<file path="src/rtl/aes_pkg.sv">
// Shared AES datapath types and the column-major byte accessor.
// Also holds the state encoding for the one-entry skid register.
package aes_pkg;

  localparam int AES_W = 128;

  typedef logic [127:0] aes_state_t;
  typedef logic [7:0]   aes_byte_t;

  typedef enum logic [1:0] {
    SB_EMPTY = 2'd0,
    SB_FULL  = 2'd1,
    SB_SKID  = 2'd2
  } skid_state_e;

  // Byte 0 is the most significant byte (AES column-major order).
  function automatic aes_byte_t get_byte(input aes_state_t s, input int unsigned idx);
    return 8'(s >> (8 * (15 - idx)));
  endfunction

endpackage

</file>
<file path="src/rtl/ark_skid_buffer.sv">
// Generic valid/ready stage with one main register and one skid entry.
// in_ready is decoded from the state flops only, so out_ready never reaches it combinationally.
//
// state    | meaning
// ---------+-----------------------------------------------
// SB_EMPTY | nothing held, out_valid=0, in_ready=1
// SB_FULL  | main register valid, skid empty, in_ready=1
// SB_SKID  | main and skid both valid, in_ready=0
module ark_skid_buffer
  import aes_pkg::*;
#(
  parameter int DW = AES_W
) (
  input  logic          clk,
  input  logic          rst,
  input  logic          in_valid,
  output logic          in_ready,
  input  logic [DW-1:0] in_data,
  output logic          out_valid,
  input  logic          out_ready,
  output logic [DW-1:0] out_data
);

  skid_state_e   state_q, state_d;
  logic [DW-1:0] main_q, main_d;
  logic [DW-1:0] skid_q, skid_d;
  logic          in_xfer;
  logic          out_xfer;

  always_ff @(posedge clk) begin
    if (rst) begin
      state_q <= SB_EMPTY;
      main_q  <= '0;
      skid_q  <= '0;
    end else begin
      state_q <= state_d;
      main_q  <= main_d;
      skid_q  <= skid_d;
    end
  end

  always_comb begin
    state_d  = state_q;
    main_d   = main_q;
    skid_d   = skid_q;
    in_xfer  = in_valid && in_ready;
    out_xfer = out_valid && out_ready;
    case (state_q)
      SB_EMPTY: begin
        if (in_xfer) begin
          state_d = SB_FULL;
          main_d  = in_data;
        end
      end
      SB_FULL: begin
        if (in_xfer && out_xfer) begin
          main_d = in_data;
        end else if (in_xfer) begin
          state_d = SB_SKID;
          skid_d  = in_data;
        end else if (out_xfer) begin
          state_d = SB_EMPTY;
        end
      end
      SB_SKID: begin
        // Skid holds the younger beat; it moves up once the main beat leaves.
        if (out_xfer) begin
          state_d = SB_FULL;
          main_d  = skid_q;
        end
      end
      default: state_d = SB_EMPTY;
    endcase
  end

  always_comb begin
    in_ready  = (state_q != SB_SKID);
    out_valid = (state_q != SB_EMPTY);
    out_data  = main_q;
  end

endmodule

</file>
<file path="src/rtl/add_round_key.sv">
// AES AddRoundKey: state XOR round key, exposed both combinationally
// and through an optional registered valid/ready stream stage.
module add_round_key
  import aes_pkg::*;
#(
  parameter int W    = AES_W,
  parameter int PIPE = 1
) (
  input  logic         clk,
  input  logic         rst,
  input  logic [W-1:0] state,
  input  logic [W-1:0] round_key,
  output logic [W-1:0] new_state,
  input  logic         in_valid,
  output logic         in_ready,
  output logic         out_valid,
  input  logic         out_ready,
  output logic [W-1:0] out_state
);

  assign new_state = state ^ round_key;

  if (PIPE != 0) begin : g_pipe
    ark_skid_buffer #(.DW(W)) u_skid (
      .clk       (clk),
      .rst       (rst),
      .in_valid  (in_valid),
      .in_ready  (in_ready),
      .in_data   (new_state),
      .out_valid (out_valid),
      .out_ready (out_ready),
      .out_data  (out_state)
    );
  end else begin : g_bypass
    assign out_state = new_state;
    assign out_valid = in_valid;
    assign in_ready  = out_ready;
  end

endmodule

</file>
<file path="config.mk">
export PLATFORM = ihp-sg13g2
export DESIGN_NAME = add_round_key
export DESIGN_NICKNAME = d
export VERILOG_FILES = /design/src/rtl/aes_pkg.sv /design/src/rtl/ark_skid_buffer.sv /design/src/rtl/add_round_key.sv
export SDC_FILE = /design/constraint.sdc
export NUM_CORES = 1
export LEC_CHECK = 0
export ABC_AREA = 1
export BUFFER_PORTS_ARGS = -buffer_cell sg13g2_buf_4
export CAP_MARGIN = 20
export CORE_ASPECT_RATIO = 1.25
export CORE_MARGIN = 30
export CORE_UTILIZATION = 30
export DETAILED_ROUTE_END_ITERATION = 10
export GPL_ROUTABILITY_DRIVEN = 0
export SYNTH_ARGS = -nofsm -noshare
export SYNTH_HDL_FRONTEND = slang
export SYNTH_HIERARCHICAL = 1
export SYNTH_SLANG_ARGS = --single-unit
</file>
<file path="constraint.sdc">
create_clock -name clk -period 2.4 [get_ports clk]
set_input_delay 0.48 -clock clk [delete_from_list [all_inputs] [get_ports clk]]
set_output_delay 0.48 -clock clk [all_outputs]
set_load 0.05 [all_outputs]
</file>
==> run summary, run 1 <==
In this run, synthesis produced a sequential element count of 258. Summing all multi-input logic gate instances after layout gives 0.0113 sq mm. Fill cells in the final layout number 5,393. The final antenna diode count is 0.

The total of cells resized after clock tree synthesis is 0. The via density per instance came out at 4.64. The headroom to the max-slew limit is 0.857. The well tap count came out at 0. The total count of max-transition violations in the final report is 0. The root buffer cell chosen for the clock tree is sg13g2_buf_16. The xor/xnor share of the synthesized area is 0.0699.

The number of vias in the routed layout is 13,100. In the post-synthesis netlist, the cell with the most instances is sg13g2_nand2_1. The minimum period implied by the final worst setup slack came out at 1.70 ns. The launch point of the worst reg-to-reg path is g_pipe.u_skid/state_q[1]$_SDFFE_PP0P_.

The number of port buffers came out at 517. The placed instance area came out at 0.0362 sq mm. The final wirelength is 70,000 um. The mapped netlist covers 0.0266 sq mm.

The global routing usage summed across all routing layers is 0.0705. The worst setup path is captured at a flip-flop. The overall die width came out at 326 um.

In this run the mean area of a mapped cell was 13.7 sq um. The DRC violation count after routing is 0. Synthesis instantiated 15 different standard cells from the library. The fraction of synthesized cell area taken by the top area cell type is 0.476. The remaining antenna violation count came out at 0. The clock slew at the register clock pins of the worst setup and hold paths came out at 0.02 ns. Summed over all nets, the half-perimeter wirelength after detailed placement is 60,700 um. By area, the combinational part of the netlist is dominated by simple AND/OR/NAND/NOR gates.

Summed over all cells, the static leakage comes to 3310 nW. In this run the worst setup path begins at g_pipe.u_skid/state_q[1]$_SDFFE_PP0P_. The required time at the worst-slack endpoint came out at 2.56 ns. Data on the critical path arrives at its endpoint at 1.85 ns. For this configuration, the core starts out at a cell density of 0.304. The number of antenna violations at the first check in global routing was 0. The routed length per placed instance came out at 24.8 um. The maximum fanout along the worst path is 8. The via count of the first global-routing pass was 14,100. The first-pass GRT wire length came out at 103,000 um.

Setup repair after global routing left no endpoint under its margin. TritonCTS built the clock tree. The number of hold violations in the final report is 0. The tree built by TritonCTS fans out to 258 sinks. The fraction of layout instances using a drive strength above 1 is 0.210. The final design instance area without fill is 0.0384 sq mm. The area fraction in compound gates after synthesis came out at 0.0891. At the pin with the least slew margin, the transition time is 0.358 ns. The placement row count came out at 87. The slack of the worst reg-to-reg path is 0.70 ns. The overall power after layout is 13.3 mW.

For this run, the share of the core covered by cells in the final layout is 0.440. The full die area came out at 0.128 sq mm. The path category of the worst min-delay check is reg -> reg. By area the synthesized netlist is led by sg13g2_dfrbpq_1 (48%), sg13g2_nand2_1 (11%), sg13g2_nor2b_1 (8.7%). The core area is 0.0873 sq mm. The largest voltage drop on the vdd net is 5.45 mV. At the end of the flow, the number of nets in the layout was 3,079. The number of max-cap violations is 0. The number of levels the H-tree was split into is 3. The element type at the critical path start is a flip-flop. The signed area change from the synthesized netlist to the final layout came out at 44.7%. The maximum clock rate is 590 MHz.

The final worst-path cycle share is 0.707. The violation count after the first detailed-routing iteration is 404. The total global routing overflow came out at 0.

The max-fanout violation count was 0. The first detailed-routing pass took 4 iterations. The worst hold path begins at g_pipe.u_skid/skid_q[52]$_SDFFE_PP0P_. Adding up every negative setup slack in the final design gives 0 ns. The cell count after synthesis is 1,933. The die is 393 um tall. The capturing element of the worst setup path is g_pipe.u_skid/out_data[23]$_SDFFE_PP0P_.

The cell count of the worst reg-to-reg path is 10. Power spread over the standard cell area amounts to 347 mW/mm^2. The I/O pin count is 518. The clock network latency to the later pin of the worst-skew pair is 0.27 ns. The clock skew after layout is 0.00533 ns. The total CTS buffers came out at 42. The simple logic cell fraction of the synthesized area is 0.267. The portion of synthesized area spent on multiplexers is 0. The largest area contributor in the synthesized netlist is sg13g2_dfrbpq_1.

The endpoint identified for the worst register-to-register timing path is g_pipe.u_skid/out_data[23]$_SDFFE_PP0P_. The proportion of synthesized chip area in sequential cells came out at 0.476. The maximum number of pins on one net before global-route repair came out at 9. The critical path is of the reg -> reg type. The count of buffers added by post-CTS timing repair for setup is 0. After synthesis, the most frequently instantiated cells are sg13g2_nand2_1 (391), sg13g2_inv_1 (260), sg13g2_nor2_1 (260). The final setup violation count came out at 0. The run finished with clean final reports. The most used flip-flop cell after synthesis is sg13g2_dfrbpq_1. The count of yosys warnings during synthesis is 4. The number of buffers inserted for hold repair after clock tree synthesis came out at 0.

The sequential cells in the finished layout cover a total of 0.0126 sq mm. The buffer depth of the longest clock path is 3.
[cell type report]
class	instances	area share
clock buffers	50	0.0590
inverters	262	0.0372
multi-input cells	1299	0.294
flip-flops and latches	258	0.329
tie cells	258	0.0487
repair buffers	698	0.232
[cell usage in the layout (no fill, tap or decap), drive strengths merged]
| cell | synthesis | routed |
|---|---|---|
| o21ai | 129 | 129 |
| inv | 262 | 262 |
| dfrbpq | 258 | 258 |
| nand2 | 392 | 392 |
| nor2b | 256 | 256 |
| a21oi | 132 | 132 |
| xor2 | 128 | 128 |
| buf | 113 | 748 |
| nor2 | 262 | 262 |
| tiehi | 1 | 258 |
[where the power goes]
| part | internal [mW] | total (mW) | switching (mW) |
|---|---|---|---|
| Combinational | 1.05 | 2.63 | 1.58 |
| Sequential | 6.21 | 6.30 | 0.0895 |
| Clock | 3.03 | 4.42 | 1.39 |
| Total | 10.3 | 13.3 | 3.06 |
[state kept, by name, indices dropped and copies added (netlist names)]
register                flops
g_pipe.u_skid/out_data    128
g_pipe.u_skid/skid_q      128
g_pipe.u_skid/state_q       2
[worst min-delay path by stage]
stage,endpoint,depth (start not counted)
3_5_place_dp,g_pipe.u_skid/skid_q[100]$_SDFFE_PP0P_,2
4_1_cts,g_pipe.u_skid/skid_q[58]$_SDFFE_PP0P_,2
5_1_grt,g_pipe.u_skid/state_q[1]$_SDFFE_PP0P_,2
3_3_place_gp,g_pipe.u_skid/skid_q[40]$_SDFFE_PP0P_,2
6_report,g_pipe.u_skid/skid_q[52]$_SDFFE_PP0P_,2
2_1_floorplan,g_pipe.u_skid/skid_q[0]$_SDFFE_PP0P_,2
[metrics by stage]
| stage | hold WS (ns) | worst slack (ns) | instances |
|---|---|---|---|
| 2_1_floorplan | 0.269 | 1.06 | 2190 |
| 3_3_place_gp | 0.278 | 0.603 | 2774 |
| 3_5_place_dp | 0.282 | 0.558 | 2775 |
| 4_1_cts | 0.290 | 0.700 | 2825 |
| 5_1_grt | 0.303 | 0.519 | 2825 |
| 6_report | 0.288 | 0.704 | 2825 |
[critical path: stages (launching register included)]
cell and delay (ns):
sg13g2_dfrbpq_1 0.23, sg13g2_inv_2 0.07, sg13g2_nor2_2 0.18, sg13g2_buf_1 0.22, sg13g2_buf_1 0.21, sg13g2_buf_1 0.19
sg13g2_buf_1 0.19, sg13g2_nor2b_1 0.07, sg13g2_nor2_1 0.07, sg13g2_nand2_1 0.07, sg13g2_nor2b_1 0.08
[cell families (layout without fill, tap and decap cells)]
family          Yosys count  after routing
other cells               1            258
simple gates            910            910
buf+inv                 375           1010
xor+xnor                128            128
flops                   258            258
compound gates          261            261
[metal layers]
layer	wire (um)	track usage
Metal5	0	0
Metal4	355	0
Metal3	35000	0.128
Metal2	34600	0.156
No activity file was read; power rests on OpenSTA's default activity.
==> inputs of run 2 (changes only) <==
==> constraint.sdc (replaced) <==
create_clock -name clk -period 1.4 [get_ports clk]
set_input_delay 0.28 -clock clk [delete_from_list [all_inputs] [get_ports clk]]
set_output_delay 0.28 -clock clk [all_outputs]
set_load 0.05 [all_outputs]
==> run summary, run 2 (synthesis gave the netlist of run 1 again) <==
The headroom to the max-slew limit was 0.905 (+0.0475). The starting density of the core is 0.304 (unchanged). The flow ran to the end, and the final reports show no timing, DRC or antenna violations. The library cell used most frequently in the layout, excluding fill and tap cells, is sg13g2_buf_4. The estimated wirelength of the detail-placed design is 62,000 um (+2.0%). The total clock sinks is 258 (unchanged). The number of levels the H-tree was split into came out at 3 (unchanged). The full die area is 0.128 sq mm (unchanged). The final setup violation count is 0 (unchanged). The final antenna diode count came out at 0 (unchanged). The number of hold violations in the final report came out at 0 (unchanged). The clock slew at the register clock pins of the worst setup and hold paths came to 0.02 ns (about the same). The worst setup path is captured at an output port. The setup path with the least slack is of type reg -> out. The number of buffers inserted for hold repair after clock tree synthesis came out at 0 (unchanged). The number of port buffers is 517 (unchanged). The total CTS buffers is 42 (unchanged). The critical path's largest stage delay came out at 0.22 ns (about the same). The power density relative to cell area came out at 588 mW/mm^2 (+70%).

The fraction of layout instances using a drive strength above 1 is 0.229 (+0.0192). The slowest stage of the critical path is the sg13g2_dfrbpq_1 cell. The signed area change from the synthesized netlist to the final layout is 47.0%. The register area is 0.0126 sq mm (unchanged). The DRC violation count after routing came out at 0 (unchanged).

Among cell families on the critical path, the largest total delay comes from buffers and inverters. The number of antenna violations at the first check in global routing is 0 (unchanged). The area used by multi-input combinational logic came out at 0.0113 sq mm (about the same). The number of cells in the design after placement is 2,814 (+1.4%). The die span in y came out at 393 um (unchanged).

The number of max-cap violations came out at 0 (unchanged). The total of fill cells in the finished design is 5,324 (-1.3%). The detailed-routing wirelength on Metal2 is 35,900 um (+3.7%). The well tap count came out at 0 (unchanged).

The maximum fanout along the worst path is 8 (unchanged). The required time at the worst-slack endpoint is 1.12 ns (-1.44 ns). The largest voltage drop on the vdd net is 12.8 mV (+140%). The global routing usage summed across all routing layers is 0.0730 (+0.00244). The buffer depth of the longest clock path came out at 3 (unchanged). The minimum period implied by the final worst setup slack came out at 1.29 ns. The final worst-path cycle share came out at 0.921.

The placement row count is 87 (unchanged). For this run, the top clock speed supported by timing is 775 MHz. The number of vias in the routed layout came out at 13,300 (+1.3%).

The total global routing overflow came out at 0 (unchanged). The final-stage net count is 3,117 (+1.2%). The via density per instance is 4.64 (about the same). The tree is rooted in a sg13g2_buf_16. The overall die width came out at 326 um (unchanged). The endpoint arrival time on the critical path is 1.01 ns (-0.84 ns). The number of buffers and inverters on the critical path is 5 (unchanged). The length of routed Metal4 wiring came to 458 um (+29%). The worst-margin pin slew came out at 0.239 ns (-0.119 ns). The clock skew after layout was 0.00393 ns (-0.00140 ns). In the layout the commonest cells are sg13g2_buf_4 (528), sg13g2_nand2_1 (390), sg13g2_inv_1 (260), sg13g2_nor2_1 (260). The max-fanout violation count came to 0 (unchanged). The worst hold slack after final layout came out at 0.152 ns (-0.137 ns). The post-layout instance count excluding filler cells is 2,863 (+1.3%). The I/O pin count is 518 (unchanged).

TritonCTS built the clock tree. The remaining antenna violation count came out at 0 (unchanged). The routed length per placed instance is 25.2 um (+1.7%). Setup repair after global routing left no endpoint under its margin. The via count of the first global-routing pass is 14,400 (+2.4%). The number of detailed-routing iterations run before antenna repair came out at 4 (unchanged). The maximum number of pins on one net before global-route repair was 9 (unchanged). The static power due to leakage is 3290 nW (-0.65%). The violation count after the first detailed-routing iteration is 405 (+0.25%).

The core area is 0.0873 sq mm (unchanged). The total count of max-transition violations in the final report is 0 (unchanged). The first-pass GRT wire length was 107,000 um (+3.7%). The sum of Metal3 wire segment lengths after detailed routing came out at 35,800 um (+2.3%). The min-delay analysis places its worst path in the category in -> reg. The clock network latency to the later pin of the worst-skew pair came out at 0.27 ns (about the same). The element type at the critical path start is a flip-flop. The final wirelength is 72,200 um (+3.1%). The signal on the critical path passes through inv_2, nand2_2, buf_4, buf_8, buf_8, buf_8. Among the stages of the critical path, the cell type that occurs most often is sg13g2_buf_8.
run 2: cell type report:
| class | instances | area share |
|---|---|---|
| clock buffer | 50 | 0.0581 |
| inverter | 262 | 0.0366 |
| multi-input combinational | 1299 | 0.290 |
| sequential | 258 | 0.324 |
| tie | 258 | 0.0479 |
| timing repair buffer | 736 | 0.244 |
run 2: worst paths after layout:
check                                        start                               endpoint  slack, ns  cells past startpoint
max          g_pipe.u_skid/state_q[0]$_SDFFE_PP0P_                               in_ready       0.11                      6
min                                            rst  g_pipe.u_skid/state_q[1]$_SDFFE_PP0P_       0.15                      2
max reg2reg  g_pipe.u_skid/state_q[0]$_SDFFE_PP0P_  g_pipe.u_skid/skid_q[43]$_SDFFE_PP0P_       0.14                      9
min reg2reg  g_pipe.u_skid/skid_q[65]$_SDFFE_PP0P_  g_pipe.u_skid/skid_q[65]$_SDFFE_PP0P_       0.29                      2
run 2: power breakdown:
group | switching (mW) | internal [mW] | total [mW]
Clock | 2.40 | 5.19 | 7.59
Sequential | 0.150 | 10.6 | 10.8
Combinational | 2.73 | 1.86 | 4.59
Total | 5.28 | 17.7 | 23.0
run 2: metrics by stage:
stage / util / instance area [sq um] / total power, mW / worst slack [ns] / TNS [ns]
final: 0.447 / 39100 / 23.0 / 0.110 / 0
after global routing: 0.447 / 39100 / 23.8 / 0.00961 / 0
after CTS: 0.447 / 39000 / 23.2 / 0.00657 / 0
after detailed placement: 0.421 / 36700 / 15.5 / -0.251 / -14.54
after global placement: 0.421 / 36700 / 15.5 / 0.133 / 0
after floorplan: - / 28400 / 13.5 / 0.277 / 0
run 2: per-layer routing:
layer	share of wire	GRT usage
Metal3	0.50	0.131
Metal2	0.50	0.163
Metal5	0	0
Metal4	0.0063	0
run 2: what timing repair did:
item	in CTS	in global routing
setup buffers	0	0
setup endpoints to repair	110	10
resized for setup	6	5
run 2: worst register-to-register path: cells and delay by family, from the launching register on:
family | cells | stage delay, ns
AND/OR/NAND/NOR | 2 | 0.22
buffers and inverters | 5 | 0.54
flip-flops | 1 | 0.22
AO/OA/AOI/OAI | 2 | 0.18
==> inputs of run 3 (changes only) <==
--- a/config.mk
+++ b/config.mk
@@ -7,9 +7,9 @@
 export LEC_CHECK = 0
 export ABC_AREA = 1
 export BUFFER_PORTS_ARGS = -buffer_cell sg13g2_buf_4
-export CAP_MARGIN = 20
+export CAP_MARGIN = 5
 export CORE_ASPECT_RATIO = 1.25
-export CORE_MARGIN = 30
+export CORE_MARGIN = 25
 export CORE_UTILIZATION = 30
 export DETAILED_ROUTE_END_ITERATION = 10
 export GPL_ROUTABILITY_DRIVEN = 0
==> constraint.sdc (replaced) <==
create_clock -name clk -period 1.38 [get_ports clk]
set_input_delay 0.276 -clock clk [delete_from_list [all_inputs] [get_ports clk]]
set_output_delay 0.276 -clock clk [all_outputs]
set_load 0.05 [all_outputs]
==> run summary, run 3 (synthesis gave the netlist of run 1 again) <==
The flow ran to the end, and the final reports show no timing, DRC or antenna violations. The final-stage net count is 3,113 (-0.13%). The first-pass GRT wire length is 103,000 um (-3.6%). The number of detailed-routing iterations run before antenna repair came out at 4 (unchanged). The DRC violation count after routing is 0 (unchanged). The tree is rooted in a sg13g2_buf_16.

The buffer depth of the longest clock path came out at 3 (unchanged). The maximum number of pins on one net before global-route repair came out at 9 (unchanged). The well tap count is 0 (unchanged). The required time at the worst-slack endpoint came out at 1.53 ns (+0.41 ns). The clock network latency to the later pin of the worst-skew pair was 0.27 ns (about the same). The overall power after layout came to 23.3 mW (+1.4%).

The number of max-cap violations came out at 0 (unchanged). The max-fanout violation count was 0 (unchanged). The via density per instance was 4.65 (about the same). The overall die width came to 316 um (-3.1%). The sum of Metal3 wire segment lengths after detailed routing is 34,400 um (-4.1%). The final wirelength is 69,300 um (-4.0%). The endpoint arrival time on the critical path is 1.42 ns (+0.41 ns).

The clock slew at the register clock pins of the worst setup and hold paths was 0.02 ns (about the same). The worst hold path belongs to the class in -> reg. The total count of max-transition violations in the final report came out at 0 (unchanged). The worst setup path is of the reg -> reg kind. In the layout the commonest cells are sg13g2_buf_4 (536), sg13g2_nand2_1 (391), sg13g2_inv_1 (260), sg13g2_nor2_1 (260). The number of hold violations in the final report is 0 (unchanged). The estimated wirelength of the detail-placed design is 59,400 um (-4.2%).

The clock skew after layout was 0.00406 ns (+0.000123 ns). The number of buffers inserted for hold repair after clock tree synthesis is 0 (unchanged). The I/O pin count came out at 518 (unchanged). The fraction of layout instances using a drive strength above 1 is 0.226 (-0.00353). From synthesis to final layout, the design area changed by 47.2%. The number of vias in the routed layout is 13,300 (-0.075%). The total negative slack for setup checks is 0 ns (unchanged). The headroom to the max-slew limit came out at 0.881 (-0.0242). The remaining antenna violation count was 0 (unchanged). The final antenna diode count was 0 (unchanged). The length of routed Metal4 wiring is 648 um (+41%). The die span in y was 383 um (-2.5%).

The static power due to leakage is 3280 nW (-0.16%). The maximum fanout along the worst path came out at 8 (unchanged). The number of levels the H-tree was split into came out at 3 (unchanged).

TritonCTS built the clock tree. The total global routing overflow is 0 (unchanged). The library cell used most frequently in the layout, excluding fill and tap cells, is sg13g2_buf_4. The core area came out at 0.0873 sq mm (unchanged). The detailed router used layers up to and including Metal4. The worst hold slack after final layout came to 0.148 ns (-0.00404 ns).

The final worst-path cycle share came out at 0.916. The total clock sinks came out at 258 (unchanged). The minimum period implied by the final worst setup slack came out at 1.26 ns.

STA classifies the critical path endpoint as a flip-flop. The routed length per placed instance is 24.2 um (-3.9%). The global routing usage summed across all routing layers is 0.0734 (+0.000412). The number of port buffers came out at 517 (unchanged). Traced cell by cell, the critical path runs through inv_2, nand2_2, buf_2, buf_8, buf_1, buf_1, nor2_1, nor2_1, nand2_1, nor2b_1. The detailed-routing wirelength on Metal2 is 34,300 um (-4.5%).

The placement row count came out at 87 (unchanged). The number of antenna violations at the first check in global routing is 0 (unchanged). The power density relative to cell area came out at 596 mW/mm^2 (+1.2%).

The worst-margin pin slew was 0.299 ns (+0.0608 ns). The maximum clock rate is 791 MHz. The starting density of the core is 0.304 (unchanged). The final setup violation count is 0 (unchanged). The critical path's largest stage delay was 0.22 ns (about the same). The largest individual stage delay along the critical path comes from the cell sg13g2_dfrbpq_1. The largest voltage drop on the vdd net is 11.0 mV (-15%). Setup repair after global routing left no endpoint under its margin. The violation count after the first detailed-routing iteration is 454 (+12%). The worst setup path is launched from a flip-flop.

The full die area came out at 0.121 sq mm (-5.5%). The total CTS buffers is 42 (unchanged). The via count of the first global-routing pass came out at 14,300 (-0.58%).
-- run 3: cell count changes in the layout (fill, tap and decap cells not counted), sizes merged --
cell,delta
buf,-4
-- run 3: final timing paths --
| kind | slack (ns) | cells after the start | from | end |
|---|---|---|---|---|
| setup / recovery | 0.12 | 10 | g_pipe.u_skid/state_q[0]$_SDFFE_PP0P_ | g_pipe.u_skid/out_data[51]$_SDFFE_PP0P_ |
| hold / removal | 0.15 | 2 | rst | g_pipe.u_skid/state_q[1]$_SDFFE_PP0P_ |
| setup reg to reg | 0.12 | 10 | g_pipe.u_skid/state_q[0]$_SDFFE_PP0P_ | g_pipe.u_skid/out_data[51]$_SDFFE_PP0P_ |
| hold reg to reg | 0.29 | 2 | g_pipe.u_skid/skid_q[7]$_SDFFE_PP0P_ | g_pipe.u_skid/skid_q[7]$_SDFFE_PP0P_ |
-- run 3: metrics by stage --
step / util / std cells / worst slack [ns] / instance area [sq um]
after global routing: 0.448 / 2859 / 0.00417 / 39100
after floorplan: - / 2190 / 0.261 / 28400
final: 0.448 / 2859 / 0.116 / 39100
after global placement: 0.422 / 2808 / 0.0642 / 36800
after detailed placement: 0.422 / 2808 / 0.0456 / 36800
after CTS: 0.448 / 2858 / 0.00117 / 39100
-- run 3: worst max-delay path: cells and delay by family, from the launching register on --
kind / cells / cell delay [ns]
buffers and inverters: 5 / 0.55
and+or+nand+nor: 5 / 0.37
DFF: 1 / 0.22
-- run 3: per-layer routing --
layer,vias up,global-route usage
Metal2,5629,0.164
Metal4,0,0.000519
Metal1,7572,-
Metal3,80,0.132
Metal5,-,0
-- run 3: what timing repair did --
action / in CTS / in global routing
gates resized for setup: 3 / 2
setup buffers: 0 / 1
setup endpoints to repair: 1 / 37
hold endpoints to repair: 0 / 0
-- run 3: report_power, final --
| part | internal (mW) | switching, mW |
|---|---|---|
| registers | 10.8 | 0.157 |
| logic | 1.90 | 2.74 |
| clock network | 5.26 | 2.44 |
| total | 18.0 | 5.33 |
-- run 3: area by class of cell --
cell class	count	area [sq um]
fill	5376	48200
sequential	258	12600
multi-input combinational	1299	11300
timing repair buffer	732	9600
clock buffer	50	2270
tie	258	1870
inverter	262	1430
